--- src/rtl/ac2_acc_sequencer.sv ---
// Group accumulator feeding the AC2 counter: sums Pw words, strobes the counter per
// word, cross-checks the counter's terminal flag and hands the sum downstream.
module ac2_acc_sequencer #(
  parameter int Pw = 4,
  parameter int DW = 16,
  localparam int AW = DW + $clog2(Pw),
  localparam int IW = $clog2(Pw) + 1
) (
  input  logic          clk,
  input  logic          rst_n,
  input  logic          start,
  input  logic          abort,
  input  logic          in_valid,
  input  logic [DW-1:0] in_data,
  output logic          in_ready,
  output logic          ac2_cnt,
  output logic          cnt_clear,
  input  logic          term_ac2,
  output logic          out_valid,
  output logic [AW-1:0] out_data,
  input  logic          out_ready,
  output logic          busy,
  output logic          err_term
);

  // Handshakes: a word moves when in_valid & in_ready, the result moves when
  // out_valid & out_ready; both sides hold their payload stable until that cycle.
  typedef enum logic [1:0] {
    IDLE  = 2'd0,
    ACC   = 2'd1,
    CHECK = 2'd2,
    OUT   = 2'd3
  } state_t;

  state_t        state_q, state_d;
  logic [AW-1:0] acc_q, acc_d;
  logic [IW-1:0] idx_q, idx_d;
  logic          err_q, err_d;

  logic in_ready_c, ac2_cnt_c, cnt_clear_c, out_valid_c;

  always_ff @(posedge clk) begin
    if (!rst_n) begin
      state_q <= IDLE;
      acc_q   <= '0;
      idx_q   <= '0;
      err_q   <= 1'b0;
    end else begin
      state_q <= state_d;
      acc_q   <= acc_d;
      idx_q   <= idx_d;
      err_q   <= err_d;
    end
  end

  always_comb begin
    state_d     = state_q;
    acc_d       = acc_q;
    idx_d       = idx_q;
    err_d       = err_q;
    in_ready_c  = 1'b0;
    ac2_cnt_c   = 1'b0;
    cnt_clear_c = 1'b0;
    out_valid_c = 1'b0;
    case (state_q)
      IDLE: begin
        if (start) begin
          cnt_clear_c = 1'b1;
          acc_d       = '0;
          idx_d       = '0;
          err_d       = 1'b0;
          state_d     = ACC;
        end
      end
      ACC: begin
        // in_ready drops under abort so upstream never sees a phantom transfer.
        if (abort) begin
          cnt_clear_c = 1'b1;
          state_d     = IDLE;
        end else begin
          in_ready_c = 1'b1;
          if (in_valid) begin
            ac2_cnt_c = 1'b1;
            acc_d     = acc_q + AW'(in_data);
            idx_d     = idx_q + IW'(1);
            if (idx_q == IW'(Pw - 1)) state_d = CHECK;
          end
        end
      end
      CHECK: begin
        if (abort) begin
          cnt_clear_c = 1'b1;
          state_d     = IDLE;
        end else begin
          if (!term_ac2) err_d = 1'b1;
          state_d = OUT;
        end
      end
      OUT: begin
        if (abort) begin
          cnt_clear_c = 1'b1;
          state_d     = IDLE;
        end else begin
          out_valid_c = 1'b1;
          if (out_ready) state_d = IDLE;
        end
      end
      default: state_d = IDLE;
    endcase
  end

  // Every output is held at 0 while reset is asserted, regardless of inputs.
  assign in_ready  = rst_n & in_ready_c;
  assign ac2_cnt   = rst_n & ac2_cnt_c;
  assign cnt_clear = rst_n & cnt_clear_c;
  assign out_valid = rst_n & out_valid_c;
  assign out_data  = rst_n ? acc_q : '0;
  assign busy      = rst_n & (state_q != IDLE);
  assign err_term  = rst_n & err_q;

endmodule

--- config.mk ---
export PLATFORM = asap7
export DESIGN_NAME = ac2_acc_sequencer
export DESIGN_NICKNAME = d
export VERILOG_FILES = /design/src/rtl/ac2_acc_sequencer.sv
export SDC_FILE = /design/constraint.sdc
export NUM_CORES = 1
export LEC_CHECK = 0
export ABC_CLOCK_PERIOD_IN_PS = 270
export BUFFER_PORTS_ARGS = -buffer_cell BUFx2_ASAP7_75t_R
export CELL_PAD_IN_SITES_DETAIL_PLACEMENT = 0
export CELL_PAD_IN_SITES_GLOBAL_PLACEMENT = 2
export CORE_MARGIN = 1
export CORE_UTILIZATION = 36
export CORNER = BC
export DETAILED_ROUTE_END_ITERATION = 8
export PLACE_DENSITY_LB_ADDON = 0.12
export SLEW_MARGIN = 5
export SYNTH_ARGS = -nofsm -noshare
export SYNTH_HDL_FRONTEND = slang
export SYNTH_SLANG_ARGS = --single-unit
export TNS_END_PERCENT = 1
--- constraint.sdc ---
# times in ps, capacitances in fF
create_clock -name clk -period 270 [get_ports clk]
set_input_delay 27 -clock clk [delete_from_list [all_inputs] [get_ports clk]]
set_output_delay 27 -clock clk [all_outputs]
set_load 5 [all_outputs]
==> flow_metrics.py, run 1 <==
metrics = {
    "run_status": {
        "status": "complete, no violations",
    },
    "clocking": {
        "clkTransAtPathRegs_ps": 33,
        "cts.sink_count": 24,
        "cts_made_buffers": 3,
        "cts_root_buf": "BUFx2",
        "htreeDepth": 1,
        "cts_tree": "built",
        "cts_hold_buf": 0,
        "clockBufferDepth": 2,
        "insertion_delay_ps": 39,
    },
    "pwr": {
        "vdd_drop_max_mv": 2.36,
        "p_leak_nw": 28.6,
        "switching_power_uw": 156,
        "seq_power_share": 0.379,
        "p_per_area_nw_per_um2": 10500,
        "swShare": 0.367,
        "combPwrFrac": 0.452,
        "p_int_uw": 269,
        "totalPowerFinal_uw": 425,
        "clkPwrFrac": 0.169,
    },
    "finish": {
        "regArea_sq_um": 7.01,
        "multi_input_area_sq_um": 25.5,
        "fin_nets": 378,
        "fillers": 531,
        "final_area_sq_um": 40.5,
        "post_route_cells_drive_above_1_share": 0.482,
        "diodes": 0,
        "instances_no_fill": 425,
        "area.growth.synth_to_final_pct": 15.9,
    },
    "synth": {
        "synth_area_leaders": "DFFHQNx1 (20%), AND2x2 (9.3%), XNOR2x2 (9.2%)",
        "synth.top_cell.area_share": 0.200,
        "synth_simple_gate_area_frac": 0.312,
        "async_flop_share": 0,
        "yosys_warnings": 1,
        "syn_inst": 306,
        "synth_compound_area_frac": 0.261,
        "synth_area_sq_um": 35.0,
        "synth_cell_types": 39,
        "yosysSeqAreaShare": 0.200,
        "synth_xor_area_frac": 0.116,
        "synthAdderAreaFrac": 0.0396,
        "synthesis.nets": 330,
        "avgSynthCellArea_sq_um": 0.114,
        "synth_common_cells": "AND2x2 (37), INVx1 (34), AO21x1 (27)",
        "yosys.area.top_type": "DFFHQNx1",
        "ys.flop_type": "DFFHQNx1",
        "synth_comb_area_leader": "simple AND/OR/NAND/NOR gates",
        "yosys.cell_count.top_type": "AND2x2",
        "ys_seq_elements": 24,
    },
    "routing": {
        "wl_m3_um": 371,
        "vias": 2791,
        "routed_wl_um": 768,
        "post_drt_wl_per_cell_um": 1.81,
        "drtIter0Drc": 52,
        "remaining_drc_errors": 0,
        "m2_length_um": 322,
        "ant_nets": 0,
        "firstDrtPassIters": 3,
        "wl_m4_um": 48,
        "routed_via_density": 6.57,
    },
    "timing": {
        "drv_slew": 0,
        "finalHoldViolCount": 0,
        "maxSlewHeadroom": 0.756,
        "min_period_over_period": 0.965,
        "finalCriticalPeriod_ps": 261,
        "fin_skew_ps": 3.92,
        "setup_viol": 0,
        "fmax_ghz": 3.84,
        "fin_tns_setup_ps": 0,
        "worst_hold_slack_ps": 4.27,
        "rsz0062_at_grt": "false",
        "worstMarginPinSlew_ps": 78.0,
    },
    "floorplan": {
        "die_y_um": 11.9,
        "io_pins": 47,
        "initial_core_util": 0.366,
        "core_area_sq_um": 95.5,
        "rows": 36,
        "die_x_um": 11.9,
        "dieArea_sq_um": 141,
    },
    "hold_path": {
        "hold_class": "in2reg",
        "holdPathStages": 3,
        "whs_endpoint": "err_q",
        "hp-start": "term_ac2",
    },
    "run": {
        "maxCapViolations": 0,
    },
    "setup_path": {
        "rr_worst_depth": 10,
        "path_cells": "INVx1 -> AND2x2 -> FAx1 -> MAJx2 -> OR3x1 -> OA211x2 -> OAI21x1 -> OA211x2 -> AND3x1 -> OA21x2",
        "r2r_slack_ps": 9,
        "critPathLaunchType": "flip-flop",
        "cp_num_buf_inv": 1,
        "worst_ep_required_time_ps": 303,
        "cpMaxStageDelayCell": "DFFHQNx1",
        "cp_slowest_stage_delay_ps": 46,
        "cp.arrival_ps": 294,
        "rr_endpoint": "acc_q[17]",
        "worstSetupEndpointType": "flip-flop",
        "path_max_fanout": 4,
        "reg2reg_from": "acc_q[0]",
        "cp_common_cell": "OA211x2",
        "path_delay_family": "compound AO/OA/AOI/OAI gates",
        "crit_type": "reg2reg",
    },
    "grt": {
        "grt_pass1_wl_mm": 1.22,
        "grt_max_degree": 18,
        "grt_use_total": 0.0680,
        "grt-ovfl-total": 0,
        "grt_pass1_vias": 2694,
    },
    "placed_design": {
        "dp_hpwl_um": 602,
        "dp.cells": 419,
        "gp_congestion": 0.545,
        "port_buffers": 46,
        "dpl_cell_area_sq_um": 40.0,
    },
}
stage by stage:
stage / utilization / setup slack (ps)
global route: 0.424 / 1.37
finish: 0.424 / 9.40
detailed placement: 0.419 / 6.97
CTS: 0.422 / 0.505
floorplan: - / 18.6
global placement: 0.419 / 11.0
placed cells by master, fill, tap and decap left out, types with 2 or more instances in the layout:
cell type and n:
BUFx2 49, AND2x2 37, INVx1 34, AO21x1 27, DFFHQNx1 23, NAND2x1 20, XNOR2x2 20, AND3x1 16
NOR2x1 16, OA211x2 14, OA21x2 13, OR2x2 10, MAJx2 9, OAI21x1 8, OR3x1 7, BUFx3 7
OR4x1 5, AOI21x1 5, AOI22x1 3, AO221x1 3, NOR3x1 3, INVx2 2, AOI211x1 2, XNOR2x1 2
AND4x1 2, XOR2x2 2, AND5x1 2
power groups by stage:
stage | clock network, mW | registers, mW | logic (mW)
3_5_place_dp | 0 | 0.167 | 0.192
4_1_cts | 0.0723 | 0.162 | 0.192
5_1_grt | 0.0769 | 0.162 | 0.201
6_report | 0.0716 | 0.161 | 0.192
2_1_floorplan | 0 | 0.166 | 0.159
3_3_place_gp | 0 | 0.167 | 0.192
how the worst max path moves through the flow:
| stage | from | endpoint | slack [ps] | cells after the start |
|---|---|---|---|---|
| after floorplan | acc_q[0] | acc_q[17] | 19 | 10 |
| after global placement | acc_q[0] | acc_q[17] | 11 | 10 |
| after detailed placement | acc_q[0] | acc_q[17] | 7 | 10 |
| after CTS | state_q[1] | ac2_cnt | 0.5 | 6 |
| after global routing | acc_q[0] | acc_q[17] | 1 | 10 |
| final | acc_q[0] | acc_q[17] | 9 | 10 |
state kept, by name (all words and copies together) (netlist names):
signal / count
acc_q: 18
idx_q: 3
state_q: 2
err_q: 1
cells by family after synthesis:
kind of cell	after synthesis
AOI/OAI and AO/OA	81
xor gates and xnor gates	25
and+or+nand+nor	120
buffers and inverters	46
adders and majority gates	10
DFF	24
worst min-delay path: stages:
cell     delay (ps)
BUFx2            10
OR5x1            14
NAND2x1           5
per-layer routing:
metal | track usage | vias up | share of wire
M5 | 0.0193 | 0 | 0.035
M4 | 0.0183 | 31 | 0.063
M1 | - | 1130 | -
M6 | 0 | 0 | 0
M7 | 0 | - | 0
M2 | 0.158 | 1524 | 0.42
M3 | 0.135 | 106 | 0.48
what timing repair did:
| item | 4_1_cts | 5_1_grt |
|---|---|---|
| setup buffers | 0 | 2 |
| gates resized for setup | 0 | 1 |
| endpoints found under the setup margin | 0 | 1 |
area by class of cell:
class	count	area share
multi-input cells	236	0.629
repair buffers	53	0.0979
well taps	72	0.0518
flip-flops and latches	24	0.173
clock buffers	4	0.00828
inverters	36	0.0396
Note: power is estimated with default switching activity, not from simulation.
==> run 2: changes to the inputs <==
--- a/config.mk
+++ b/config.mk
@@ -8,9 +8,9 @@
 export ABC_CLOCK_PERIOD_IN_PS = 270
 export BUFFER_PORTS_ARGS = -buffer_cell BUFx2_ASAP7_75t_R
 export CELL_PAD_IN_SITES_DETAIL_PLACEMENT = 0
-export CELL_PAD_IN_SITES_GLOBAL_PLACEMENT = 2
+export CELL_PAD_IN_SITES_GLOBAL_PLACEMENT = 1
 export CORE_MARGIN = 1
-export CORE_UTILIZATION = 36
+export CORE_UTILIZATION = 44
 export CORNER = BC
 export DETAILED_ROUTE_END_ITERATION = 8
 export PLACE_DENSITY_LB_ADDON = 0.12
==> run 2 against run 1 <==
Effect of this change: critical path type unchanged; total power fell by 1.9%; combinational power barely moved; flip-flop and latch count did not move; largest power group unchanged; critical path depth did not move; sequential share of layout area rose by 0.19 points; design area fell by 0.86%; clock power fell by 9.1%.
==> flow_metrics.py, run 2 (same netlist as run 1, synthesis figures left out) <==
metrics = {
    "grt": {
        "grt_pass1_vias": 2686,
        "grt_use_total": 0.0720,
        "grt_pass1_wl_mm": 1.15,
        "grt-ovfl-total": 0,
        "grt_max_degree": 19,
    },
    "finish": {
        "multi_input_area_sq_um": 25.5,
        "final_common_cell": "BUFx2",
        "top_register": "acc_q",
        "largest_register_ffs": 18,
        "post_route_cells_drive_above_1_share": 0.483,
        "area.growth.synth_to_final_pct": 14.9,
        "fillers": 479,
        "mostFrequentLayoutCells": "BUFx2 (49), AND2x2 (37), INVx1 (34)",
        "fin_nets": 377,
        "instances_no_fill": 416,
        "diodes": 0,
        "regArea_sq_um": 7.03,
        "reg.largest.list": "acc_q (18), idx_q (3), state_q (2)",
    },
    "timing": {
        "min_period_over_period": 0.966,
        "rsz0062_at_grt": "false",
        "fin_skew_ps": 3.96,
        "finalCriticalPeriod_ps": 261,
        "setup_viol": 0,
        "fmax_ghz": 3.83,
        "drv_slew": 0,
        "fin_tns_setup_ps": 0,
        "worst_hold_slack_ps": 3.75,
        "fin_ws_ps": 9.16,
        "worstMarginPinSlew_ps": 72.8,
        "maxSlewHeadroom": 0.772,
        "finalHoldViolCount": 0,
    },
    "hold_path": {
        "hp-start": "term_ac2",
        "hold_class": "in2reg",
        "whs_endpoint": "err_q",
        "holdPathStages": 3,
    },
    "setup_path": {
        "reg2reg_from": "acc_q[0]",
        "worst_ep_required_time_ps": 303,
        "path_max_fanout": 4,
        "worstSetupEndpointType": "flip-flop",
        "cp.arrival_ps": 294,
        "rr_endpoint": "acc_q[17]",
        "rr_worst_depth": 10,
        "r2r_slack_ps": 9,
        "crit_type": "reg2reg",
        "critPathLaunchType": "flip-flop",
    },
    "placed_design": {
        "dp_slack_ps": 7.22,
        "dp_hpwl_um": 556,
        "port_buffers": 46,
        "dp.cells": 409,
        "gp_congestion": 0.518,
    },
    "clocking": {
        "cts_tree": "built",
        "cts_root_buf": "BUFx2",
        "cts.sink_count": 24,
        "cts_made_buffers": 3,
        "clkTransAtPathRegs_ps": 34,
        "htreeDepth": 1,
        "clockBufferDepth": 2,
        "cts_hold_buf": 0,
        "insertion_delay_ps": 39,
    },
    "pwr": {
        "vdd_drop_max_mv": 2.48,
        "p_per_area_nw_per_um2": 10400,
        "p_leak_nw": 28.6,
        "totalPowerFinal_uw": 416,
    },
    "floorplan": {
        "rows": 32,
        "die_y_um": 10.9,
        "core_area_sq_um": 76.5,
        "io_pins": 47,
        "initial_core_util": 0.457,
        "die_x_um": 10.9,
        "dieArea_sq_um": 119,
    },
    "routing": {
        "wl_m3_um": 337,
        "ant_nets": 0,
        "wl_m4_um": 42,
        "remaining_drc_errors": 0,
        "top_layer_used": "M5",
        "m2_length_um": 280,
        "post_drt_wl_per_cell_um": 1.67,
        "routed_wl_um": 696,
        "vias": 2712,
        "drtIter0Drc": 40,
        "firstDrtPassIters": 4,
        "routed_via_density": 6.52,
    },
    "run": {
        "maxCapViolations": 0,
    },
    "run_status": {
        "status": "complete, no violations",
    },
}
==> run 2: changes by cell type in the layout (fill, tap and decap cells not counted), sizes merged <==
| cell | previous run | this run |
|---|---|---|
| BUF | 57 | 55 |
| INV | 36 | 37 |
==> run 2: worst max-delay path, cell delays in order (launching register included) <==
cell,delay [ps]
DFFHQNx1,46
INVx1,14
AND2x2,17
FAx1,20
MAJx2,28
OR3x1,20
OA211x2,32
OAI21x1,16
OA211x2,28
AND3x1,19
OA21x2,15
==> run 2: per-layer routing <==
metal	up-vias	track usage
M7	-	0
M6	0	0
M5	0	0.0278
M4	36	0.0147
M3	104	0.147
M2	1443	0.160
M1	1129	-
==> run 2: layout make-up <==
| cell class | count | share of cell area |
|---|---|---|
| repair buffers | 52 | 0.0966 |
| well taps | 64 | 0.0465 |
| clock inverters | 1 | 0.00181 |
| clock buffers | 3 | 0.00544 |
| inverters | 36 | 0.0399 |
| multi-input cells | 236 | 0.635 |
| flip-flops and latches | 24 | 0.175 |
==> run 2: how the worst max path moves through the flow <==
| stage | from | to | slack, ps | depth (start not counted) |
|---|---|---|---|---|
| 2_1_floorplan | acc_q[0] | acc_q[17] | 19 | 10 |
| 3_3_place_gp | acc_q[0] | acc_q[17] | 11 | 10 |
| 3_5_place_dp | acc_q[0] | acc_q[17] | 7 | 10 |
| 4_1_cts | state_q[1] | ac2_cnt | 2 | 6 |
| 5_1_grt | acc_q[0] | acc_q[17] | 2 | 10 |
| 6_report | acc_q[0] | acc_q[17] | 9 | 10 |
==> run 2: timing repair <==
action	in CTS	in global routing
setup buffers	1	2
resized for setup	1	1
hold endpoints to repair	0	0
endpoints found under the setup margin	1	1
==> run 2: power by group <==
group	internal [mW]	switching (mW)
Sequential	0.152	0.00959
Combinational	0.0924	0.0975
Clock	0.0176	0.0475
Total	0.262	0.155
==> run 2: metrics by stage <==
step           utilization  instance area (sq um)
2_1_floorplan            -                   35.0
3_3_place_gp         0.517                   39.6
3_5_place_dp         0.517                   39.6
4_1_cts              0.522                   40.0
5_1_grt              0.525                   40.2
6_report             0.525                   40.2
